Note: the PDK is modified. The flow below ran on IHP SG13G2 with a modified .lib file, in which the cells' delays, pin capacitances and power were randomly rescaled. The results are therefore not those of the original IHP SG13G2. The other PDK files (.lef, .gds, wire RC) are unchanged.

--- src/rtl/ide_reset_sequencer_if.sv ---
// Reset-sequencer signal bundle: per-channel requests in, per-channel
// reset outputs and status out. The optional software pulse input exists
// only when IDE_RESET_SWPULSE_EN is defined.
interface ide_reset_sequencer_if #(
  parameter int CHANNELS = 2
);
  logic [CHANNELS-1:0] rst_req;
  logic [CHANNELS-1:0] rst_out;
  logic [CHANNELS-1:0] busy;
  logic                all_ready;
`ifdef IDE_RESET_SWPULSE_EN
  logic [CHANNELS-1:0] sw_pulse;

  modport master (
    output rst_req,
    output sw_pulse,
    input  rst_out,
    input  busy,
    input  all_ready
  );

  modport slave (
    input  rst_req,
    input  sw_pulse,
    output rst_out,
    output busy,
    output all_ready
  );
`else
  modport master (
    output rst_req,
    input  rst_out,
    input  busy,
    input  all_ready
  );

  modport slave (
    input  rst_req,
    output rst_out,
    output busy,
    output all_ready
  );
`endif
endinterface

--- src/rtl/ide_reset_sequencer.sv ---
// Per-channel drive reset sequencer with debounced assert and release.
// Each channel runs its own FSM; a request must be stable for ASSERT_DLY
// cycles before rst_out asserts, and absent for RELEASE_DLY + i*STAGGER
// cycles before it releases. Any reversal during a pending phase cancels it.
// Optional feature macro: IDE_RESET_SWPULSE_EN adds sw_pulse, which forces a
// channel straight into RESET on the next edge.
//
// state           | meaning
// ST_RUN          | drive out of reset, waiting for a request
// ST_ASSERT_PEND  | request seen, counting toward assertion (output still released)
// ST_RESET        | drive held in reset
// ST_RELEASE_PEND | request gone, counting toward release (output still asserted)
module ide_reset_sequencer #(
  parameter int          CHANNELS       = 2,
  parameter int          CNT_W          = 21,
  parameter int unsigned ASSERT_DLY     = 21'h000300,
  parameter int unsigned RELEASE_DLY    = 21'h150000,
  parameter int unsigned STAGGER        = 0,
  parameter bit          OUT_ACTIVE_LOW = 1
) (
  input logic                  clk,
  input logic                  rst,
  ide_reset_sequencer_if.slave bus
);

  typedef enum logic [1:0] {
    ST_RUN          = 2'd0,
    ST_ASSERT_PEND  = 2'd1,
    ST_RESET        = 2'd2,
    ST_RELEASE_PEND = 2'd3
  } state_t;

  localparam longint unsigned MAX_CNT = (64'd1 << CNT_W) - 64'd1;

  if (CHANNELS < 1 || CHANNELS > 8) begin : g_err_channels
    $error("ide_reset_sequencer: CHANNELS must be 1..8");
  end
  if (ASSERT_DLY < 1 || RELEASE_DLY < 1) begin : g_err_min_dly
    $error("ide_reset_sequencer: delays must be at least 1");
  end
  if (longint'(ASSERT_DLY) > MAX_CNT) begin : g_err_assert_dly
    $error("ide_reset_sequencer: ASSERT_DLY does not fit in CNT_W bits");
  end

  logic [CHANNELS-1:0] asrt_vec;
  logic [CHANNELS-1:0] busy_vec;
  logic [CHANNELS-1:0] run_next;
  logic                all_ready_q;

  for (genvar i = 0; i < CHANNELS; i++) begin : g_ch
    localparam longint unsigned REL_L =
      longint'(RELEASE_DLY) + longint'(i) * longint'(STAGGER);

    if (REL_L > MAX_CNT) begin : g_err_release_dly
      $error("ide_reset_sequencer: release delay does not fit in CNT_W bits");
    end

    // Terminal counts: the transition fires on the edge where the counter
    // would reach the delay, giving exactly DLY cycles from first sample.
    localparam logic [CNT_W-1:0] ASR_LAST = CNT_W'(longint'(ASSERT_DLY) - 1);
    localparam logic [CNT_W-1:0] REL_LAST = CNT_W'(REL_L - 1);

    state_t           st_q, st_d;
    logic [CNT_W-1:0] cnt_q, cnt_d;
    logic             asrt_q, busy_q;
    logic             req;

    assign req = bus.rst_req[i];

    // Next-state and counter logic for this channel.
    always_comb begin
      st_d  = st_q;
      cnt_d = cnt_q;
      case (st_q)
        ST_RUN: begin
          if (req) begin
            st_d  = ST_ASSERT_PEND;
            cnt_d = '0;
          end
        end
        ST_ASSERT_PEND: begin
          if (!req) begin
            st_d  = ST_RUN;
            cnt_d = '0;
          end else if (cnt_q >= ASR_LAST) begin
            st_d  = ST_RESET;
            cnt_d = '0;
          end else begin
            cnt_d = cnt_q + 1'b1;
          end
        end
        ST_RESET: begin
          if (!req) begin
            st_d  = ST_RELEASE_PEND;
            cnt_d = '0;
          end
        end
        ST_RELEASE_PEND: begin
          if (req) begin
            st_d  = ST_RESET;
            cnt_d = '0;
          end else if (cnt_q >= REL_LAST) begin
            st_d  = ST_RUN;
            cnt_d = '0;
          end else begin
            cnt_d = cnt_q + 1'b1;
          end
        end
        default: begin
          st_d  = ST_RESET;
          cnt_d = '0;
        end
      endcase
`ifdef IDE_RESET_SWPULSE_EN
      if (bus.sw_pulse[i]) begin
        st_d  = ST_RESET;
        cnt_d = '0;
      end
`endif
    end

    // State, counter and registered per-channel outputs, all from next state
    // so outputs always agree with the state of the same cycle.
    always_ff @(posedge clk) begin
      if (rst) begin
        st_q   <= ST_RESET;
        cnt_q  <= '0;
        asrt_q <= 1'b1;
        busy_q <= 1'b0;
      end else begin
        st_q   <= st_d;
        cnt_q  <= cnt_d;
        asrt_q <= (st_d == ST_RESET) || (st_d == ST_RELEASE_PEND);
        busy_q <= (st_d == ST_ASSERT_PEND) || (st_d == ST_RELEASE_PEND);
      end
    end

    assign asrt_vec[i] = asrt_q;
    assign busy_vec[i] = busy_q;
    assign run_next[i] = (st_d == ST_RUN);
  end

  // Global ready flag, registered alongside the channel states.
  always_ff @(posedge clk) begin
    if (rst) begin
      all_ready_q <= 1'b0;
    end else begin
      all_ready_q <= &run_next;
    end
  end

  assign bus.rst_out   = asrt_vec ^ {CHANNELS{OUT_ACTIVE_LOW}};
  assign bus.busy      = busy_vec;
  assign bus.all_ready = all_ready_q;

endmodule
--- src/flat_wrapper.sv ---
// flat-port wrapper written by rule: the top's interface ports become plain ports
module ide_reset_sequencer_flat 
#(
  parameter int          CHANNELS       = 2,
  parameter int          CNT_W          = 21,
  parameter int unsigned ASSERT_DLY     = 21'h000300,
  parameter int unsigned RELEASE_DLY    = 21'h150000,
  parameter int unsigned STAGGER        = 0,
  parameter bit          OUT_ACTIVE_LOW = 1
)
  (clk, rst, bus_rst_req, bus_rst_out, bus_busy, bus_all_ready);
  ide_reset_sequencer_if #(.CHANNELS(CHANNELS)) bus_i ();
  input logic clk;
  input logic rst;
  input wire logic [$bits(bus_i.rst_req)-1:0] bus_rst_req;
  output wire logic [$bits(bus_i.rst_out)-1:0] bus_rst_out;
  output wire logic [$bits(bus_i.busy)-1:0] bus_busy;
  output wire logic [$bits(bus_i.all_ready)-1:0] bus_all_ready;
  assign bus_i.rst_req = bus_rst_req;
  assign bus_rst_out = bus_i.rst_out;
  assign bus_busy = bus_i.busy;
  assign bus_all_ready = bus_i.all_ready;
  ide_reset_sequencer #(.CHANNELS(CHANNELS), .CNT_W(CNT_W), .ASSERT_DLY(ASSERT_DLY), .RELEASE_DLY(RELEASE_DLY), .STAGGER(STAGGER), .OUT_ACTIVE_LOW(OUT_ACTIVE_LOW)) u_core (.clk(clk), .rst(rst), .bus(bus_i));
endmodule
--- config.mk ---
export PLATFORM = ihp-sg13g2
export DESIGN_NAME = ide_reset_sequencer_flat
export DESIGN_NICKNAME = d
export VERILOG_FILES = /design/src/rtl/ide_reset_sequencer_if.sv /design/src/rtl/ide_reset_sequencer.sv /design/src/flat_wrapper.sv
export SDC_FILE = /design/constraint.sdc
export NUM_CORES = 1
export LEC_CHECK = 0
export BUFFER_PORTS_ARGS = -buffer_cell sg13g2_buf_2
export CAP_MARGIN = 20
export CORE_MARGIN = 22
export CORE_UTILIZATION = 63
export DETAILED_ROUTE_END_ITERATION = 7
export LIB_FILES = /design/modified/sg13g2_stdcell_typ_1p20V_25C.lib
export PLACE_DENSITY = 0.84
export SLEW_MARGIN = 20
export SYNTH_ARGS = -nofsm -noshare
export SYNTH_HDL_FRONTEND = slang
export SYNTH_SLANG_ARGS = --single-unit
export TNS_END_PERCENT = 10
--- constraint.sdc ---
create_clock -name clk -period 4.2 [get_ports clk]
set_input_delay 0.63 -clock clk [delete_from_list [all_inputs] [get_ports clk]]
set_output_delay 0.63 -clock clk [all_outputs]
set_load 0.02 [all_outputs]
--- ihp-sg13g2_excerpts/config.mk ---
# Some lines of ihp-sg13g2/config.mk
# The design's config.mk overrides what is set with ?=.
export DONT_USE_CELLS += \
sg13g2_lgcp_1 \
sg13g2_sighold \
sg13g2_slgcp_1 \
sg13g2_dfrbp_2
export IO_PLACER_V ?= Metal2
export IO_PLACER_H ?= Metal3
export MIN_ROUTING_LAYER    ?= Metal2
export MAX_ROUTING_LAYER    ?= Metal5
--- ihp-sg13g2_excerpts/tech.lef ---
# Some lines of ihp-sg13g2/lef/sg13g2_tech.lef
LAYER Metal1
  TYPE ROUTING ;
  DIRECTION HORIZONTAL ;
  PITCH 0.42 ;
  WIDTH 0.16 ;
END Metal1
LAYER Metal2
  TYPE ROUTING ;
  DIRECTION VERTICAL ;
  PITCH 0.48 ;
  WIDTH 0.20 ;
END Metal2
LAYER Metal3
  TYPE ROUTING ;
  DIRECTION HORIZONTAL ;
  PITCH 0.42 ;
  WIDTH 0.20 ;
END Metal3
LAYER Metal4
  TYPE ROUTING ;
  DIRECTION VERTICAL ;
  PITCH 0.48 ;
  WIDTH 0.20 ;
END Metal4
LAYER Metal5
  TYPE ROUTING ;
  DIRECTION HORIZONTAL ;
  PITCH 0.42 ;
  WIDTH 0.20 ;
END Metal5
# Some lines of ihp-sg13g2/lef/sg13g2_stdcell.lef
SITE CoreSite
  CLASS CORE ;
  SIZE 0.48 BY 3.78 ;
END CoreSite
--- ihp-sg13g2_excerpts/setRC.tcl ---
# Some lines of ihp-sg13g2/setRC.tcl
# Resistance in kohm and capacitance in pF, per um of wire. Final timing uses extracted values instead.
set_layer_rc -layer Metal2 -resistance 2.53519E-03 -capacitance 1.69121E-04
set_layer_rc -layer Metal3 -resistance 1.54329E-03 -capacitance 1.82832E-04
set_layer_rc -layer Metal4 -resistance 6.31424E-04 -capacitance 1.66454E-04
set_layer_rc -layer Metal5 -resistance 6.84051E-04 -capacitance 8.57431E-05
set_wire_rc -signal -resistance 2.07259E-03 -capacitance 1.73072E-04
set_wire_rc -clock -resistance 2.48603E-03 -capacitance 1.44812E-04
--- ihp-sg13g2_excerpts/modified/cells.lib ---
/* modified .lib (not the original values) */
/* Excerpt of the modified library that the flow read. Cells: for some kinds of gate, the type with
   the most total area after synthesis (run 1). It also covers part of the worst setup path after
   synthesis (run 1). Some of that path's arcs have their delay table, with only the index points
   near the path's slews and loads. Of an arc's conditions, only those that set its delay on the
   path are kept. The other tables are samples, cut to their first index points. Everything else is
   left out. */
/* /design/modified/sg13g2_stdcell_typ_1p20V_25C.lib (modified) */
library (sg13g2_stdcell_typ_1p20V_25C) {
  delay_model : table_lookup;
  capacitive_load_unit (1,pf);
  leakage_power_unit : "1pW";
  time_unit : "1ns";
  voltage_unit : "1V";
  nom_voltage : 1.2;
  power_lut_template (POWER_7x7ds1) {
    variable_1 : input_transition_time;
    variable_2 : total_output_net_capacitance;
  }
  lu_table_template (TIMING_DELAY_7x7ds1) {
    variable_1 : input_net_transition;
    variable_2 : total_output_net_capacitance;
  }
  power_lut_template (passive_POWER_7x1ds1) {
    variable_1 : input_transition_time;
  }
  cell (sg13g2_a21oi_1) {
    area : 9.072;
    cell_leakage_power : 89.2921;
    pin (Y) {
      direction : "output";
      function : "!((A1*A2)+B1)";
      timing () {
        related_pin : "A1";
        timing_sense : negative_unate;
        timing_type : combinational;
        cell_rise (TIMING_DELAY_7x7ds1) {
          index_1 ("0.0186, 0.0966, 0.174");
          index_2 ("0.001, 0.0234, 0.039");
          values ( \
            "0.0666125, 0.253758, 0.381605", \
            "0.10316, 0.29985, 0.428299", \
            "0.123166, 0.338602, 0.468685" \
          );
        }
      }
    }
    pin (A1) {
      direction : "input";
      capacitance : 0.00262211;
    }
    pin (A2) {
      direction : "input";
      capacitance : 0.00265306;
    }
    pin (B1) {
      direction : "input";
      capacitance : 0.00250411;
    }
  }
  cell (sg13g2_and3_1) {
    area : 12.7008;
    cell_leakage_power : 77.7309;
    pin (X) {
      direction : "output";
      function : "(A*B*C)";
      timing () {
        related_pin : "A";
        timing_sense : positive_unate;
        timing_type : combinational;
        cell_rise (TIMING_DELAY_7x7ds1) {
          index_1 ("0.0186, 0.0966, 0.174");
          index_2 ("0.001, 0.0234, 0.039");
          values ( \
            "0.0979914, 0.180404, 0.228323", \
            "0.132653, 0.215622, 0.263855", \
            "0.157885, 0.242527, 0.290785" \
          );
        }
      }
    }
    pin (A) {
      direction : "input";
      capacitance : 0.00268786;
    }
    pin (B) {
      direction : "input";
      capacitance : 0.00266527;
    }
    pin (C) {
      direction : "input";
      capacitance : 0.00267383;
    }
  }
  cell (sg13g2_buf_1) {
    area : 7.2576;
    cell_leakage_power : 63.9839;
    pin (X) {
      direction : "output";
      function : "A";
    }
    pin (A) {
      direction : "input";
      capacitance : 0.00258026;
    }
  }
  cell (sg13g2_buf_2) {
    area : 9.072;
    pin (X) {
      direction : "output";
      function : "A";
      timing () {
        related_pin : "A";
        timing_sense : positive_unate;
        timing_type : combinational;
        cell_fall (TIMING_DELAY_7x7ds1) {
          index_1 ("0.174, 0.3294");
          index_2 ("0.001, 0.0468, 0.078");
          values ( \
            "0.145418, 0.223088, 0.26554", \
            "0.185801, 0.26918, 0.311562" \
          );
        }
      }
    }
    pin (A) {
      direction : "input";
      capacitance : 0.00298596;
    }
  }
  cell (sg13g2_dfrbpq_1) {
    area : 48.9888;
    cell_leakage_power : 234.837;
    pin (Q) {
      direction : "output";
      function : "IQ";
      timing () {
        related_pin : "CLK";
        timing_sense : non_unate;
        timing_type : rising_edge;
        cell_rise (TIMING_DELAY_7x7ds1) {
          index_1 ("0.0186, 0.0966");
          index_2 ("0.001, 0.0234, 0.039");
          values ( \
            "0.226652, 0.321256, 0.384064", \
            "0.28113, 0.376568, 0.439544" \
          );
        }
      }
    }
    pin (CLK) {
      direction : "input";
      capacitance : 0.00271429;
      internal_power () {
        rise_power (passive_POWER_7x1ds1) {
          index_1 ("0.0186, 0.0966, 0.174");
          values ( \
            "0.00916884, 0.00884821, 0.00887013" \
          );
        }
      }
    }
    pin (D) {
      direction : "input";
      capacitance : 0.00139123;
    }
    pin (RESET_B) {
      direction : "input";
      capacitance : 0.00498493;
    }
    ff (IQ,IQN) {
      clear : "RESET_B'";
      clocked_on : "CLK";
      next_state : "D";
    }
  }
  cell (sg13g2_inv_1) {
    area : 5.4432;
    cell_leakage_power : 39.692;
    pin (Y) {
      direction : "output";
      function : "!(A)";
      timing () {
        related_pin : "A";
        timing_sense : negative_unate;
        timing_type : combinational;
        cell_rise (TIMING_DELAY_7x7ds1) {
          index_1 ("0.0186, 0.0966, 0.174");
          index_2 ("0.001, 0.0234");
          values ( \
            "0.0392786, 0.162153", \
            "0.0760818, 0.243294", \
            "0.0944673, 0.307567" \
          );
        }
      }
    }
    pin (A) {
      direction : "input";
      capacitance : 0.00312552;
    }
  }
  cell (sg13g2_mux2_1) {
    area : 18.144;
    cell_leakage_power : 172.437;
    pin (X) {
      direction : "output";
      function : "(!S*A0)+(S*A1)";
      timing () {
        related_pin : "A0";
        timing_sense : positive_unate;
        timing_type : combinational;
        cell_rise (TIMING_DELAY_7x7ds1) {
          index_1 ("0.0186, 0.0966, 0.174");
          index_2 ("0.001, 0.0234");
          values ( \
            "0.0909821, 0.172309", \
            "0.13188, 0.213591", \
            "0.159711, 0.24245" \
          );
        }
      }
    }
    pin (A0) {
      direction : "input";
      capacitance : 0.00241908;
    }
    pin (A1) {
      direction : "input";
      capacitance : 0.00250961;
    }
    pin (S) {
      direction : "input";
      capacitance : 0.00439377;
    }
  }
  cell (sg13g2_nand4_1) {
    area : 10.8864;
    cell_leakage_power : 39.3759;
    pin (Y) {
      direction : "output";
      function : "!(A*B*C*D)";
      timing () {
        related_pin : "A";
        timing_sense : negative_unate;
        timing_type : combinational;
        cell_rise (TIMING_DELAY_7x7ds1) {
          index_1 ("0.0186, 0.0966");
          index_2 ("0.001, 0.0234, 0.039");
          values ( \
            "0.0381562, 0.127053, 0.187585", \
            "0.0735354, 0.187597, 0.249956" \
          );
        }
      }
    }
    pin (A) {
      direction : "input";
      capacitance : 0.00261264;
    }
    pin (B) {
      direction : "input";
      capacitance : 0.00273941;
    }
    pin (C) {
      direction : "input";
      capacitance : 0.00275645;
    }
    pin (D) {
      direction : "input";
      capacitance : 0.0027294;
    }
  }
  cell (sg13g2_nor3_1) {
    area : 9.072;
    cell_leakage_power : 79.8706;
    pin (Y) {
      direction : "output";
      function : "!(A+B+C)";
      timing () {
        related_pin : "B";
        timing_sense : negative_unate;
        timing_type : combinational;
        cell_fall (TIMING_DELAY_7x7ds1) {
          index_1 ("0.0966, 0.174, 0.3294");
          index_2 ("0.001, 0.0234");
          values ( \
            "0.10162, 0.225849", \
            "0.130636, 0.29043", \
            "0.169229, 0.387702" \
          );
        }
      }
      internal_power () {
        related_pin : "C";
        rise_power (POWER_7x7ds1) {
          index_1 ("0.0186, 0.0966, 0.174");
          index_2 ("0.001, 0.0234");
          values ( \
            "0.0032716, 0.00363148", \
            "0.00312293, 0.0033952", \
            "0.00325263, 0.00333378" \
          );
        }
      }
    }
    pin (A) {
      direction : "input";
      capacitance : 0.00328197;
    }
    pin (B) {
      direction : "input";
      capacitance : 0.00329426;
    }
    pin (C) {
      direction : "input";
      capacitance : 0.00315965;
    }
  }
  cell (sg13g2_nor4_1) {
    area : 10.8864;
    pin (Y) {
      direction : "output";
      function : "!(A+B+C+D)";
      timing () {
        related_pin : "C";
        timing_sense : negative_unate;
        timing_type : combinational;
        cell_rise (TIMING_DELAY_7x7ds1) {
          index_1 ("0.0186, 0.0966, 0.174");
          index_2 ("0.001, 0.0234");
          values ( \
            "0.178665, 0.667123", \
            "0.222466, 0.714408", \
            "0.253541, 0.759208" \
          );
        }
      }
    }
    pin (A) {
      direction : "input";
      capacitance : 0.00325556;
    }
    pin (B) {
      direction : "input";
      capacitance : 0.00327327;
    }
    pin (C) {
      direction : "input";
      capacitance : 0.00323984;
    }
    pin (D) {
      direction : "input";
      capacitance : 0.00308752;
    }
  }
  cell (sg13g2_o21ai_1) {
    area : 9.072;
    cell_leakage_power : 58.2544;
    pin (Y) {
      direction : "output";
      function : "!((A1+A2)*B1)";
      timing () {
        related_pin : "A1";
        timing_sense : negative_unate;
        timing_type : combinational;
        cell_rise (TIMING_DELAY_7x7ds1) {
          index_1 ("0.0186, 0.0966");
          index_2 ("0.001, 0.0234, 0.039");
          values ( \
            "0.0815466, 0.272825, 0.4038", \
            "0.116325, 0.312359, 0.44368" \
          );
        }
      }
    }
    pin (A1) {
      direction : "input";
      capacitance : 0.00313554;
    }
    pin (A2) {
      direction : "input";
      capacitance : 0.00310676;
    }
    pin (B1) {
      direction : "input";
      capacitance : 0.00298496;
    }
  }
  cell (sg13g2_or2_1) {
    area : 9.072;
    cell_leakage_power : 64.3412;
    pin (X) {
      direction : "output";
      function : "(A+B)";
      timing () {
        related_pin : "A";
        timing_sense : positive_unate;
        timing_type : combinational;
        cell_rise (TIMING_DELAY_7x7ds1) {
          index_1 ("0.0186, 0.0966");
          index_2 ("0.001, 0.0234");
          values ( \
            "0.107097, 0.232448", \
            "0.177708, 0.304053" \
          );
        }
      }
    }
    pin (A) {
      direction : "input";
      capacitance : 0.00190094;
    }
    pin (B) {
      direction : "input";
      capacitance : 0.00176878;
    }
  }
  cell (sg13g2_tiehi) {
    area : 7.2576;
    cell_leakage_power : 50.5175;
    pin (L_HI) {
      direction : "output";
      function : "1";
    }
  }
  cell (sg13g2_xnor2_1) {
    area : 14.5152;
    cell_leakage_power : 130.494;
    pin (Y) {
      direction : "output";
      function : "!(A^B)";
      timing () {
        related_pin : "B";
        timing_sense : positive_unate;
        timing_type : combinational;
        when : "A";
        cell_rise (TIMING_DELAY_7x7ds1) {
          index_1 ("0.174, 0.3294, 0.6408");
          index_2 ("0.001, 0.0234");
          values ( \
            "0.201987, 0.316901", \
            "0.252043, 0.371101", \
            "0.321753, 0.451933" \
          );
        }
      }
      internal_power () {
        related_pin : "B";
        rise_power (POWER_7x7ds1) {
          index_1 ("0.0186, 0.0966");
          index_2 ("0.001, 0.0234");
          values ( \
            "0.00453416, 0.00451531", \
            "0.00434196, 0.00443182" \
          );
        }
      }
    }
    pin (A) {
      direction : "input";
      capacitance : 0.00567801;
    }
    pin (B) {
      direction : "input";
      capacitance : 0.00513919;
    }
  }
}
Results with the modified .lib:
Cells and area after synthesis (run 1), for the excerpt's cell types
{"cell": "dfrbpq_1", "n": 47, "total_area_um2": 2302.5}
{"cell": "xnor2_1", "n": 23, "total_area_um2": 333.8}
{"cell": "nor3_1", "n": 31, "total_area_um2": 281.2}
{"cell": "nand4_1", "n": 13, "total_area_um2": 141.5}
{"cell": "nor4_1", "n": 13, "total_area_um2": 141.5}
{"cell": "o21ai_1", "n": 11, "total_area_um2": 99.8}
{"cell": "and3_1", "n": 6, "total_area_um2": 76.2}
{"cell": "a21oi_1", "n": 8, "total_area_um2": 72.6}
{"cell": "inv_1", "n": 13, "total_area_um2": 70.8}
{"cell": "buf_1", "n": 9, "total_area_um2": 65.3}
{"cell": "or2_1", "n": 3, "total_area_um2": 27.2}
{"cell": "buf_2", "n": 2, "total_area_um2": 18.1}
{"cell": "mux2_1", "n": 1, "total_area_um2": 18.1}
{"cell": "tiehi", "n": 1, "total_area_um2": 7.3}
{"cell": "other types (17)", "n": 110, "total_area_um2": 1123.1}
{"cell": "total", "n": 291, "total_area_um2": 4779.1}

Slew, load and delay along the worst setup path after synthesis (run 1)
Ideal clock, no wire load.
{"block": "synth_path_start", "path_type": "input to register", "input_arrival_ns": 0.6300}
{"cell": "nor2b_1", "arc": "A->Y", "edge_in_out": "fall->rise", "in_slew_ns": 0.0000, "fanout": 4, "load_cap_pF": 0.0122, "cell_delay_ns": 0.1731, "t_out_ns": 0.8031}
{"cell": "nor3_1", "arc": "B->Y", "edge_in_out": "rise->fall", "in_slew_ns": 0.2158, "fanout": 5, "load_cap_pF": 0.0160, "cell_delay_ns": 0.2588, "t_out_ns": 1.0618}
{"cell": "buf_2", "arc": "A->X", "edge_in_out": "fall->fall", "in_slew_ns": 0.1798, "fanout": 10, "load_cap_pF": 0.0307, "cell_delay_ns": 0.1974, "t_out_ns": 1.2593}
{"cell": "nor4_1", "arc": "C->Y", "edge_in_out": "fall->rise", "in_slew_ns": 0.0752, "fanout": 1, "load_cap_pF": 0.0052, "cell_delay_ns": 0.3017, "t_out_ns": 1.5609}
{"cell": "xnor2_1", "arc": "B->Y", "edge_in_out": "rise->rise", "in_slew_ns": 0.2907, "fanout": 1, "load_cap_pF": 0.0033, "cell_delay_ns": 0.2515, "t_out_ns": 1.8124}
{"cell": "nor2_1", "arc": "B->Y", "edge_in_out": "rise->fall", "in_slew_ns": 0.1677, "fanout": 1, "load_cap_pF": 0.0014, "cell_delay_ns": 0.1013, "t_out_ns": 1.9138}
{"block": "synth_capture", "arrival_ns": 1.9138, "required_time_ns": 3.9986, "slack_ns": 2.0848}

Results with the modified .lib:
==> run_summary.xml, run 1 <==
<?xml version="1.0" encoding="UTF-8"?>
<metrics>
  <group name="placed_design">
    <metric name="place_congestion" unit="">0.469</metric>
    <metric name="place_inst" unit="">344</metric>
    <metric name="dp_hpwl" unit="mm">5.50</metric>
    <metric name="numPortBuffers" unit="">8</metric>
  </group>
  <group name="cts">
    <metric name="clk-insertion-delay-late" unit="ps">280</metric>
    <metric name="clock_slew_at_the_register_clock_pins_of_the_worst_setup_and_hold_paths" unit="ps">50</metric>
    <metric name="cts.hold.buffers_added" unit="">0</metric>
    <metric name="total_setup_buffers_inserted_after_cts" unit="">0</metric>
    <metric name="tritoncts.num_buffers" unit="">9</metric>
    <metric name="cts_sinks" unit="">47</metric>
    <metric name="cts_tree" unit="">done</metric>
    <metric name="cts-root-to-sink-buffers" unit="">2</metric>
    <metric name="clock-root-buffer" unit="">sg13g2_buf_4</metric>
    <metric name="htreeDepth" unit="">3</metric>
    <metric name="post_cts_resize_count" unit="">0</metric>
  </group>
  <group name="global_routing">
    <metric name="global_route.overflow_total" unit="">0</metric>
    <metric name="grt_pass1_wl" unit="mm">11.9</metric>
    <metric name="initial_antenna_violation_count" unit="">0</metric>
    <metric name="grt_start_max_net_pins" unit="">9</metric>
    <metric name="first_global_vias" unit="">2115</metric>
    <metric name="grt_use_total" unit="%">5.91</metric>
  </group>
  <group name="power_and_ir_drop">
    <metric name="cellPowerDensity" unit="nW/um2">129</metric>
    <metric name="p_int" unit="mW">0.573</metric>
    <metric name="power_frac_seq" unit="%">73.1</metric>
    <metric name="clockPowerShare" unit="%">22.9</metric>
    <metric name="netSwitchingFraction" unit="%">16.5</metric>
    <metric name="worst_ir_drop_vdd" unit="mV">1.16</metric>
    <metric name="power_leakage" unit="nW">109</metric>
    <metric name="netSwitchingPower" unit="mW">0.113</metric>
    <metric name="comb_power_share" unit="%">4.1</metric>
  </group>
  <group name="synth">
    <metric name="post-synth-top-area-cell" unit="">sg13g2_dfrbpq_1</metric>
    <metric name="post_synth_main_area_contributors" unit="">sg13g2_dfrbpq_1, sg13g2_xnor2_1, sg13g2_nor3_1, sg13g2_xor2_1, sg13g2_nor2_1</metric>
    <metric name="synth-seq-cells" unit="">47</metric>
    <metric name="netlist_instances" unit="">291</metric>
    <metric name="yosysWarningCount" unit="">1</metric>
    <metric name="postSynthAreaPerCell" unit="um2">16.4</metric>
    <metric name="summed_instance_area_of_the_synthesized_netlist" unit="um2">4780</metric>
    <metric name="synth_top_flop_cell" unit="">sg13g2_dfrbpq_1</metric>
    <metric name="netlist.area_leader.share" unit="%">48.2</metric>
    <metric name="synth-seq-area-share" unit="%">48.2</metric>
    <metric name="synth.lib_cells_used.distinct" unit="">31</metric>
  </group>
  <group name="detailed_routing">
    <metric name="drtAntennaViolNets" unit="">0</metric>
    <metric name="route.final.wire_length" unit="mm">7.02</metric>
    <metric name="detailroute.wirelength.metal4" unit="um">217</metric>
    <metric name="route.top_layer_used" unit="">Metal4</metric>
    <metric name="routed_wire_length_per_instance" unit="um">19.8</metric>
    <metric name="detail_route.drc_violations" unit="">0</metric>
    <metric name="dr.pass1.iters" unit="">4</metric>
    <metric name="vias_per_cell" unit="">5.89</metric>
    <metric name="drt_first_iter_violations" unit="">85</metric>
    <metric name="via_count" unit="">2086</metric>
    <metric name="routedLengthmetal2" unit="mm">3.85</metric>
    <metric name="route.metal3.wl" unit="mm">2.96</metric>
  </group>
  <group name="critical_path">
    <metric name="startpoint_type" unit="">flop</metric>
    <metric name="timing.reg2reg.setup_slack" unit="ps">1670</metric>
    <metric name="startpoint" unit="">u_core.g_ch[0].cnt_q[13]</metric>
    <metric name="timing.critical_path.required" unit="ps">4250</metric>
    <metric name="setup.worst_path.end_class" unit="">flop</metric>
    <metric name="cp_data_arrival_time" unit="ps">2580</metric>
    <metric name="r2r_start" unit="">u_core.g_ch[0].cnt_q[13]</metric>
    <metric name="worst-r2r-cell-count" unit="">6</metric>
    <metric name="kind_of_critical_path" unit="">reg2reg</metric>
    <metric name="biggest_fanout_along_the_worst_timing_path" unit="">6</metric>
    <metric name="r2r-end" unit="">u_core.g_ch[0].cnt_q[4]</metric>
    <metric name="crit_path_end" unit="">u_core.g_ch[0].cnt_q[4]</metric>
  </group>
  <group name="sta">
    <metric name="fmax" unit="MHz">395</metric>
    <metric name="slew_margin_rel" unit="%">70.9</metric>
    <metric name="finalWorstPathRequiredPeriod" unit="ps">2530</metric>
    <metric name="fin_worst_skew" unit="ps">3.55</metric>
    <metric name="setup_total_negative_slack" unit="ps">0</metric>
    <metric name="timing_hold_violations_final" unit="">0</metric>
    <metric name="setup_violations" unit="">0</metric>
    <metric name="rsz0062_at_grt" unit="">no</metric>
    <metric name="slew_violations" unit="">0</metric>
    <metric name="post-route-period-util" unit="%">60.2</metric>
    <metric name="timing_worst_slew_pin_value" unit="ps">729</metric>
    <metric name="pins_over_their_fanout_limit" unit="">0</metric>
  </group>
  <group name="floorplan">
    <metric name="rows" unit="">22</metric>
    <metric name="die_height" unit="um">131</metric>
    <metric name="die_width" unit="um">131</metric>
    <metric name="start_util" unit="%">66.1</metric>
    <metric name="core_area" unit="um2">7220</metric>
    <metric name="num_ports" unit="">9</metric>
    <metric name="floorplan.die_area" unit="um2">17200</metric>
    <metric name="well_tap_cells" unit="">0</metric>
  </group>
  <group name="flow_run">
    <metric name="cap_violations" unit="">0</metric>
  </group>
  <group name="cells_and_area">
    <metric name="n_antenna_cell" unit="">0</metric>
    <metric name="drive_above_1_share" unit="%">7.06</metric>
    <metric name="finalNetCount" unit="">359</metric>
    <metric name="layoutNonFillerInstCount" unit="">354</metric>
    <metric name="synthToLayoutAreaGrowth" unit="%">10.9</metric>
    <metric name="post-route-util" unit="%">73.4</metric>
    <metric name="fillerInstances" unit="">315</metric>
  </group>
  <group name="outcome">
    <metric name="outcome" unit="">complete, no violations</metric>
  </group>
  <group name="worst_hold_path">
    <metric name="worstHoldPathType" unit="">reg2reg</metric>
    <metric name="whs_path_depth" unit="">2</metric>
    <metric name="min_from" unit="">u_core.g_ch[0].cnt_q[0]</metric>
  </group>
</metrics>
cells in the final DEF, fill, tap and decap left out, drive strengths merged:
cell and n:
inv 13, nand3 15, nand2b 1, dfrbpq 47, xor2 17, buf 30, a221oi 2, mux2 1
nand2 16, and4 5, nand3b 1, a21oi 8, xnor2 23, nor4 16, tiehi 47, a22oi 1
a21o 3, nand4 13, o21ai 11, and3 6, nor3 33, or2 4, nor2b 4, and2 5
nor2 32
critical path: stages (launching register included):
cell             delay [ps]
sg13g2_dfrbpq_1         330
sg13g2_nor4_1           400
sg13g2_nand4_1          330
sg13g2_nor4_1           440
sg13g2_a221oi_1         360
sg13g2_buf_1            230
sg13g2_nor3_1           220
sequential cells by signal, indices dropped and copies added, names as in the netlist:
register,count
u_core.bus.all_ready,1
u_core.g_ch.asrt_q,2
u_core.g_ch.cnt_q,42
u_core.g_ch.st_q,2
cell usage after synthesis, types with 6 or more instances:
| cell | n |
|---|---|
| sg13g2_dfrbpq_1 | 47 |
| sg13g2_nor2_1 | 32 |
| sg13g2_nor3_1 | 31 |
| sg13g2_xnor2_1 | 23 |
| sg13g2_xor2_1 | 17 |
| sg13g2_nand2_1 | 16 |
| sg13g2_nand3_1 | 15 |
| sg13g2_inv_1 | 13 |
| sg13g2_nand4_1 | 13 |
| sg13g2_nor4_1 | 13 |
| sg13g2_o21ai_1 | 11 |
| sg13g2_buf_1 | 9 |
| sg13g2_a21oi_1 | 8 |
| sg13g2_and3_1 | 6 |
power by group through the flow:
stage | logic, mW | registers, mW | clock network, mW
after floorplan | 0.0200 | 0.509 | 0
after global placement | 0.0262 | 0.509 | 0
after detailed placement | 0.0270 | 0.509 | 0
after CTS | 0.0272 | 0.501 | 0.163
after global routing | 0.0318 | 0.500 | 0.178
final | 0.0280 | 0.501 | 0.157
how the worst min path moves through the flow:
| stage | to | slack [ps] |
|---|---|---|
| 6_report | u_core.g_ch[0].cnt_q[0] | 530 |
| 5_1_grt | u_core.g_ch[0].cnt_q[0] | 580 |
| 4_1_cts | u_core.g_ch[0].cnt_q[0] | 520 |
| 3_5_place_dp | u_core.g_ch[0].cnt_q[0] | 510 |
| 3_3_place_gp | u_core.g_ch[0].cnt_q[0] | 500 |
| 2_1_floorplan | u_core.g_ch[0].cnt_q[0] | 450 |
stage by stage:
| step | hold slack, ps | cell area, um2 | power, mW | setup slack (ps) |
|---|---|---|---|---|
| global route | 583 | 5300 | 0.711 | 1410 |
| finish | 533 | 5300 | 0.686 | 1670 |
| detailed placement | 505 | 5160 | 0.536 | 1480 |
| global placement | 504 | 5160 | 0.535 | 1590 |
| floorplan | 453 | 5110 | 0.529 | 2080 |
| CTS | 525 | 5300 | 0.691 | 1660 |
cell families (layout without fill, tap and decap cells):
family | Yosys count | count (layout) | share of synthesized area (%)
AO/OA/AOI/OAI | 25 | 25 | 5.24
XOR/XNOR | 40 | 40 | 12.1
buffers and inverters | 26 | 43 | 3.83
flip-flops | 47 | 47 | 48.2
multiplexers | 1 | 1 | 0.380
other | 1 | 47 | 0.152
AND/OR/NAND/NOR | 151 | 151 | 30.1
per-layer routing:
metal / track usage, % / vias to the layer above
Metal3: 8.86 / 46
Metal5: 0 / -
Metal1: - / 1129
Metal4: 0 / 0
Metal2: 15.6 / 911
cell type report:
class	instances	area [um2]	area share, %
timing repair buffer	20	161	3.05
inverter	13	70.8	1.33
multi-input combinational	217	2290	43.1
clock buffer	10	140	2.64
tie	47	341	6.43
sequential	47	2300	43.4
Power figures use the tool's default switching activity.
==> run 2: changes to the inputs <==
- CORE_UTILIZATION: 63 -> 55
- PLACE_DENSITY: 0.84 -> 0.77
- clock period: 4.2 -> 2.1 ns (I/O delays scaled with it)
Results with the modified .lib:
==> run 2 against run 1 <==
Effect of this change:
- via count is 9.2% higher
- design area increased by 10%
- non-clock buffer count grew 47
- largest power group unchanged
- maximum frequency up 21%
- routed wire length is 7.6% higher
- critical path depth up 2
- highest routed layer unchanged
- clock power is 110% higher
- cell count grew 13%
- combinational power up 130%
==> run_summary.xml, run 2 (synthesized netlist as in run 1, its figures left out) <==
<?xml version="1.0" encoding="UTF-8"?>
<metrics>
  <group name="sta">
    <metric name="setup_total_negative_slack" unit="ps">0</metric>
    <metric name="fin_worst_skew" unit="ps">5.22</metric>
    <metric name="hold_slack" unit="ps">270</metric>
    <metric name="finalWorstPathRequiredPeriod" unit="ps">2090</metric>
    <metric name="rsz0062_at_grt" unit="">yes</metric>
    <metric name="slew_margin_rel" unit="%">84.9</metric>
    <metric name="final_critical_path_setup_slack" unit="ps">5.18</metric>
    <metric name="timing_worst_slew_pin_value" unit="ps">379</metric>
    <metric name="setup_violations" unit="">0</metric>
    <metric name="fmax" unit="MHz">477</metric>
    <metric name="slew_violations" unit="">0</metric>
    <metric name="pins_over_their_fanout_limit" unit="">0</metric>
    <metric name="post-route-period-util" unit="%">99.8</metric>
    <metric name="timing_hold_violations_final" unit="">0</metric>
  </group>
  <group name="cts">
    <metric name="cts.hold.buffers_added" unit="">0</metric>
    <metric name="clk-insertion-delay-late" unit="ps">290</metric>
    <metric name="cts_sinks" unit="">47</metric>
    <metric name="htreeDepth" unit="">3</metric>
    <metric name="cts_tree" unit="">done</metric>
    <metric name="tritoncts.num_buffers" unit="">9</metric>
    <metric name="clock_slew_at_the_register_clock_pins_of_the_worst_setup_and_hold_paths" unit="ps">60</metric>
    <metric name="clock-root-buffer" unit="">sg13g2_buf_4</metric>
    <metric name="cts-root-to-sink-buffers" unit="">2</metric>
  </group>
  <group name="detailed_routing">
    <metric name="via_count" unit="">2277</metric>
    <metric name="drt_first_iter_violations" unit="">159</metric>
    <metric name="route.final.wire_length" unit="mm">7.55</metric>
    <metric name="drtAntennaViolNets" unit="">0</metric>
    <metric name="detail_route.drc_violations" unit="">0</metric>
    <metric name="routed_wire_length_per_instance" unit="um">18.8</metric>
    <metric name="dr.pass1.iters" unit="">4</metric>
    <metric name="vias_per_cell" unit="">5.68</metric>
  </group>
  <group name="critical_path">
    <metric name="cpMaxStageDelayCell" unit="">sg13g2_dfrbpq_2</metric>
    <metric name="setup.worst_path.end_class" unit="">flop</metric>
    <metric name="slowest_delay" unit="ps">290</metric>
    <metric name="startpoint_type" unit="">flop</metric>
    <metric name="kind_of_critical_path" unit="">reg2reg</metric>
    <metric name="timing.critical_path.cells" unit="">nor3_2, buf_2, nand4_1, buf_2, nor4_2, a221oi_1, buf_1, nor3_1</metric>
    <metric name="cp_data_arrival_time" unit="ps">2150</metric>
    <metric name="crit_top_cell" unit="">sg13g2_buf_2</metric>
    <metric name="biggest_fanout_along_the_worst_timing_path" unit="">2</metric>
    <metric name="timing.critical_path.required" unit="ps">2150</metric>
  </group>
  <group name="power_and_ir_drop">
    <metric name="power_leakage" unit="nW">146</metric>
    <metric name="power" unit="mW">1.39</metric>
    <metric name="cellPowerDensity" unit="nW/um2">238</metric>
    <metric name="worst_ir_drop_vdd" unit="mV">1.50</metric>
  </group>
  <group name="global_routing">
    <metric name="grt.metal4_usage" unit="%">0</metric>
    <metric name="first_global_vias" unit="">2214</metric>
    <metric name="grt_start_max_net_pins" unit="">9</metric>
    <metric name="grt_use_total" unit="%">5.53</metric>
    <metric name="globalRoutemetal2Util" unit="%">14.5</metric>
    <metric name="initial_antenna_violation_count" unit="">0</metric>
    <metric name="global_route.usage.metal3" unit="%">8.37</metric>
    <metric name="global_route.overflow_total" unit="">0</metric>
    <metric name="grt_pass1_wl" unit="mm">12.3</metric>
    <metric name="grt_busiest_layer" unit="">Metal2</metric>
  </group>
  <group name="placed_design">
    <metric name="post_dp_cell_area" unit="um2">5430</metric>
    <metric name="dp_hpwl" unit="mm">5.60</metric>
    <metric name="pre_cts_slack" unit="ps">-73.9</metric>
    <metric name="numPortBuffers" unit="">8</metric>
    <metric name="place_inst" unit="">380</metric>
    <metric name="place_congestion" unit="">0.466</metric>
  </group>
  <group name="floorplan">
    <metric name="die_width" unit="um">137</metric>
    <metric name="well_tap_cells" unit="">0</metric>
    <metric name="rows" unit="">24</metric>
    <metric name="die_height" unit="um">137</metric>
    <metric name="floorplan.die_area" unit="um2">18800</metric>
    <metric name="start_util" unit="%">56.6</metric>
    <metric name="num_ports" unit="">9</metric>
    <metric name="core_area" unit="um2">8450</metric>
  </group>
  <group name="cells_and_area">
    <metric name="drive_above_1_share" unit="%">14.0</metric>
    <metric name="mostFrequentLayoutCells" unit="">sg13g2_buf_1, sg13g2_tiehi, sg13g2_dfrbpq_1</metric>
    <metric name="register_containing_the_most_flip_flops_in_the_final_layout" unit="">u_core.g_ch.cnt_q</metric>
    <metric name="largest_register_ff_count" unit="">42</metric>
    <metric name="n_antenna_cell" unit="">0</metric>
    <metric name="post-route-util" unit="%">69.1</metric>
    <metric name="layoutNonFillerInstCount" unit="">401</metric>
    <metric name="synthToLayoutAreaGrowth" unit="%">22.2</metric>
    <metric name="finalNetCount" unit="">406</metric>
    <metric name="largestRegisters" unit="">u_core.g_ch.cnt_q x42, u_core.g_ch.asrt_q x2, u_core.g_ch.st_q x2</metric>
    <metric name="postLayoutCellArea" unit="um2">5840</metric>
    <metric name="layout_commonest_cell" unit="">sg13g2_buf_1</metric>
  </group>
  <group name="outcome">
    <metric name="outcome" unit="">complete, no violations</metric>
  </group>
  <group name="worst_hold_path">
    <metric name="worstHoldPathType" unit="">in2reg</metric>
  </group>
  <group name="flow_run">
    <metric name="cap_violations" unit="">0</metric>
  </group>
</metrics>
-- run 2: cell count changes in the layout (fill, tap and decap cells not counted), moves of 2 or more --
cell and change:
sg13g2_nor3_2 +13, sg13g2_buf_2 +4, sg13g2_dfrbpq_1 -4, sg13g2_dfrbpq_2 +4, sg13g2_buf_4 +2, sg13g2_buf_1 +41
sg13g2_nor3_1 -13, sg13g2_nor4_1 -6, sg13g2_nor4_2 +6
-- run 2: layout make-up --
type	count	area (um2)
inverter	13	70.8
timing repair buffer	67	524
sequential	47	2310
fill	403	2610
tie	47	341
clock buffer	10	140
multi-input combinational	217	2450
-- run 2: worst max-delay path, delay by kind of cell (launching register included) --
kind | cells | cell delay, ps
AND/OR/NAND/NOR | 4 | 850
buffers and inverters | 3 | 480
flip-flops | 1 | 290
AO/OA/AOI/OAI | 1 | 240
-- run 2: power by group --
part	internal (mW)	total [mW]	switching, mW
registers	0.999	1.00	0.00294
logic	0.0163	0.0646	0.0484
clock network	0.134	0.325	0.190
total	1.15	1.39	0.242
-- run 2: worst paths after layout --
check                                start                 endpoint  slack (ps)  cells after the start
hold / removal                         rst   u_core.g_ch[0].st_q[0]         270                      2
setup reg to reg  u_core.g_ch[0].cnt_q[17]  u_core.g_ch[0].cnt_q[1]           5                      8
hold reg to reg    u_core.g_ch[0].cnt_q[0]  u_core.g_ch[0].cnt_q[0]         520                      2
setup / recovery  u_core.g_ch[0].cnt_q[17]  u_core.g_ch[0].cnt_q[1]           5                      8
-- run 2: layer usage --
metal | wire, um | part of all wire, %
Metal5 | 0 | 0
Metal4 | 291 | 3.9
Metal3 | 3200 | 42
Metal2 | 4060 | 54
-- run 2: timing repair --
action	4_1_cts	5_1_grt
gates cloned	0	0
endpoints found under the hold margin	0	0
setup endpoints to repair	17	37
setup buffers	1	10
pin swaps	3	17
gates resized for setup	2	28
==> run 3: changes to the inputs <==
- ABC_AREA: not set -> 1
Results with the modified .lib:
==> run 3 against run 2 <==
Effect of this change:
- the flow now finishes with violations (setup timing)
- power grew 3.3%
- global-route usage grew 0.89 points
- core utilization grew 6.4 points
- sequential share of layout area shrank 3.6 points
- setup slack lost 240 ps
==> run_summary.xml, run 3 <==
<?xml version="1.0" encoding="UTF-8"?>
<metrics>
  <group name="outcome">
    <metric name="outcome" unit="">finished with violations</metric>
    <metric name="violated_checks" unit="">setup timing</metric>
  </group>
  <group name="synth">
    <metric name="synth_top_flop_cell" unit="">sg13g2_dfrbpq_1</metric>
    <metric name="yosysWarningCount" unit="">1</metric>
    <metric name="netlist_instances" unit="">352</metric>
    <metric name="synth_simple_gate_area_share" unit="%">32.5</metric>
    <metric name="synth-seq-area-share" unit="%">47.7</metric>
    <metric name="summed_instance_area_of_the_synthesized_netlist" unit="um2">4830</metric>
    <metric name="post_synth_main_area_contributors" unit="">sg13g2_dfrbpq_1, sg13g2_nand2_1, sg13g2_a21oi_1, sg13g2_inv_1, sg13g2_nor2_1</metric>
    <metric name="postSynthAreaPerCell" unit="um2">13.7</metric>
    <metric name="synth.most_common_cell" unit="">sg13g2_nand2_1</metric>
    <metric name="synth-seq-cells" unit="">47</metric>
    <metric name="synth.top_cells.by_count" unit="">sg13g2_nand2_1, sg13g2_dfrbpq_1, sg13g2_inv_1, sg13g2_a21oi_1, sg13g2_nor2_1</metric>
    <metric name="post_synthesis_mux_area_share" unit="%">0</metric>
    <metric name="synth_compound_area_share" unit="%">9.70</metric>
    <metric name="netlist.area_leader.share" unit="%">47.7</metric>
    <metric name="synth.lib_cells_used.distinct" unit="">23</metric>
    <metric name="main_combinational_cell_family_by_area_after_synthesis" unit="">simple AND/OR/NAND/NOR gates</metric>
    <metric name="post_synth_xor_area_fraction" unit="%">3.91</metric>
    <metric name="post-synth-top-area-cell" unit="">sg13g2_dfrbpq_1</metric>
  </group>
  <group name="cts">
    <metric name="clock_slew_at_the_register_clock_pins_of_the_worst_setup_and_hold_paths" unit="ps">60</metric>
    <metric name="clock-root-buffer" unit="">sg13g2_buf_4</metric>
    <metric name="tritoncts.num_buffers" unit="">9</metric>
    <metric name="cts-root-to-sink-buffers" unit="">2</metric>
    <metric name="cts_sinks" unit="">47</metric>
    <metric name="cts_tree" unit="">done</metric>
    <metric name="cts.hold.buffers_added" unit="">0</metric>
    <metric name="clk-insertion-delay-late" unit="ps">290</metric>
    <metric name="htreeDepth" unit="">3</metric>
  </group>
  <group name="detailed_routing">
    <metric name="drt_first_iter_violations" unit="">172</metric>
    <metric name="routed_wire_length_per_instance" unit="um">16.8</metric>
    <metric name="route.final.wire_length" unit="mm">8.76</metric>
    <metric name="vias_per_cell" unit="">5.07</metric>
    <metric name="detail_route.drc_violations" unit="">0</metric>
    <metric name="dr.pass1.iters" unit="">4</metric>
    <metric name="route.metal3.wl" unit="mm">3.34</metric>
    <metric name="routedLengthmetal2" unit="mm">4.92</metric>
    <metric name="via_count" unit="">2642</metric>
    <metric name="detailroute.wirelength.metal4" unit="um">499</metric>
    <metric name="drtAntennaViolNets" unit="">0</metric>
  </group>
  <group name="cells_and_area">
    <metric name="layoutNonFillerInstCount" unit="">521</metric>
    <metric name="area_occupied_by_multi_input_gates" unit="um2">2420</metric>
    <metric name="postLayoutCellArea" unit="um2">6420</metric>
    <metric name="layout_commonest_cell" unit="">sg13g2_buf_1</metric>
    <metric name="drive_above_1_share" unit="%">16.3</metric>
    <metric name="fillerInstances" unit="">403</metric>
    <metric name="synthToLayoutAreaGrowth" unit="%">32.9</metric>
    <metric name="mostFrequentLayoutCells" unit="">sg13g2_buf_1, sg13g2_nand2_1, sg13g2_tiehi</metric>
    <metric name="ff_latch_area" unit="um2">2310</metric>
    <metric name="register_containing_the_most_flip_flops_in_the_final_layout" unit="">u_core.g_ch.cnt_q</metric>
    <metric name="n_antenna_cell" unit="">0</metric>
    <metric name="post-route-util" unit="%">75.6</metric>
    <metric name="finalNetCount" unit="">520</metric>
    <metric name="largestRegisters" unit="">u_core.g_ch.cnt_q x42, u_core.g_ch.asrt_q x2, u_core.g_ch.st_q x2</metric>
    <metric name="largest_register_ff_count" unit="">42</metric>
  </group>
  <group name="sta">
    <metric name="slew_violations" unit="">0</metric>
    <metric name="hold_slack" unit="ps">276</metric>
    <metric name="rsz0062_at_grt" unit="">yes</metric>
    <metric name="timing_hold_violations_final" unit="">0</metric>
    <metric name="slew_margin_rel" unit="%">87.5</metric>
    <metric name="final_critical_path_setup_slack" unit="ps">-230</metric>
    <metric name="timing_worst_slew_pin_value" unit="ps">312</metric>
    <metric name="setup_violations" unit="">31</metric>
    <metric name="setup_total_negative_slack" unit="ps">-2960</metric>
    <metric name="post-route-period-util" unit="%">111</metric>
    <metric name="finalWorstPathRequiredPeriod" unit="ps">2330</metric>
    <metric name="fmax" unit="MHz">429</metric>
    <metric name="pins_over_their_fanout_limit" unit="">0</metric>
    <metric name="fin_worst_skew" unit="ps">7.99</metric>
  </group>
  <group name="critical_path">
    <metric name="cpMaxStageDelayCell" unit="">sg13g2_dfrbpq_1</metric>
    <metric name="setup.worst_path.end_class" unit="">flop</metric>
    <metric name="cp_data_arrival_time" unit="ps">2440</metric>
    <metric name="timing.critical_path.required" unit="ps">2210</metric>
    <metric name="timing.critical_path.cells" unit="">and3_2, nand4_1, nor2b_2, nand4_1, buf_4, buf_1, nor2b_2, nand4_1, xnor2_1, nor2_2</metric>
    <metric name="crit_top_cell" unit="">sg13g2_nand4_1</metric>
    <metric name="biggest_fanout_along_the_worst_timing_path" unit="">4</metric>
    <metric name="startpoint_type" unit="">flop</metric>
    <metric name="kind_of_critical_path" unit="">reg2reg</metric>
    <metric name="slowest_delay" unit="ps">280</metric>
  </group>
  <group name="floorplan">
    <metric name="num_ports" unit="">9</metric>
    <metric name="start_util" unit="%">56.9</metric>
    <metric name="well_tap_cells" unit="">0</metric>
    <metric name="floorplan.die_area" unit="um2">19000</metric>
    <metric name="die_width" unit="um">138</metric>
    <metric name="die_height" unit="um">138</metric>
    <metric name="rows" unit="">24</metric>
    <metric name="core_area" unit="um2">8490</metric>
  </group>
  <group name="flow_run">
    <metric name="cap_violations" unit="">0</metric>
  </group>
  <group name="power_and_ir_drop">
    <metric name="power_frac_seq" unit="%">69.6</metric>
    <metric name="p_int" unit="mW">1.18</metric>
    <metric name="clockPowerShare" unit="%">25.5</metric>
    <metric name="comb_power_share" unit="%">4.9</metric>
    <metric name="power_leakage" unit="nW">117</metric>
    <metric name="netSwitchingFraction" unit="%">18.1</metric>
    <metric name="cellPowerDensity" unit="nW/um2">224</metric>
    <metric name="power" unit="mW">1.44</metric>
    <metric name="worst_ir_drop_vdd" unit="mV">2.37</metric>
    <metric name="netSwitchingPower" unit="mW">0.260</metric>
  </group>
  <group name="global_routing">
    <metric name="grt_pass1_wl" unit="mm">14.4</metric>
    <metric name="initial_antenna_violation_count" unit="">0</metric>
    <metric name="grt_use_total" unit="%">6.42</metric>
    <metric name="global_route.overflow_total" unit="">0</metric>
    <metric name="grt_start_max_net_pins" unit="">9</metric>
    <metric name="first_global_vias" unit="">2566</metric>
  </group>
  <group name="placed_design">
    <metric name="place_congestion" unit="">0.485</metric>
    <metric name="post_dp_cell_area" unit="um2">5800</metric>
    <metric name="pre_cts_slack" unit="ps">-282</metric>
    <metric name="place_inst" unit="">480</metric>
    <metric name="numPortBuffers" unit="">8</metric>
    <metric name="dp_hpwl" unit="mm">6.23</metric>
  </group>
  <group name="worst_hold_path">
    <metric name="worstHoldPathType" unit="">in2reg</metric>
  </group>
</metrics>
run 3: worst paths after layout:
check,cells past startpoint,to,slack [ps],start
min,2,u_core.g_ch[0].cnt_q[2],280,rst
max reg2reg,10,u_core.g_ch[0].cnt_q[19],-230,u_core.g_ch[0].cnt_q[2]
max,10,u_core.g_ch[0].cnt_q[19],-230,u_core.g_ch[0].cnt_q[2]
min reg2reg,2,u_core.g_ch[0].cnt_q[7],510,u_core.g_ch[0].cnt_q[7]
run 3: final cells by class:
class                      instances  share of cell area (%)
sequential                        47                    35.9
timing repair buffer             115                    14.3
tie                               47                    5.32
multi-input combinational        253                    37.8
inverter                          43                    3.85
clock buffer                      16                    2.86
run 3: critical path: cells and delay by family (launching register included):
family                    cells  cell delay, ps
and+or+nand+nor               7            1340
buffers and inverters         2             250
xor gates and xnor gates      1             280
DFF                           1             280
run 3: power groups by stage:
stage / sequential (mW) / combinational [mW] / clock, mW
4_1_cts: 0.999 / 0.0640 / 0.380
5_1_grt: 0.998 / 0.0801 / 0.412
6_report: 1.00 / 0.0706 / 0.367
2_1_floorplan: 1.02 / 0.0356 / 0
3_3_place_gp: 1.02 / 0.0604 / 0
3_5_place_dp: 1.02 / 0.0619 / 0
run 3: cells by family after synthesis:
kind of cell,after synthesis
simple gates,189
xor+xnor,13
flops,47
compound gates,51
buf+inv,51
other cells,1
run 3: repair_timing:
| action | in CTS | in global routing |
|---|---|---|
| endpoints found under the setup margin | 42 | 47 |
| gates resized for setup | 23 | 36 |
| setup buffers | 20 | 12 |
| pin swaps | 14 | 13 |
run 3: per-layer routing:
metal	GRT usage, %	up-vias	part of all wire (%)
Metal5	0	-	0
Metal4	0.220	0	5.7
Metal3	8.82	87	38
Metal2	17.8	1095	56
Metal1	-	1460	-
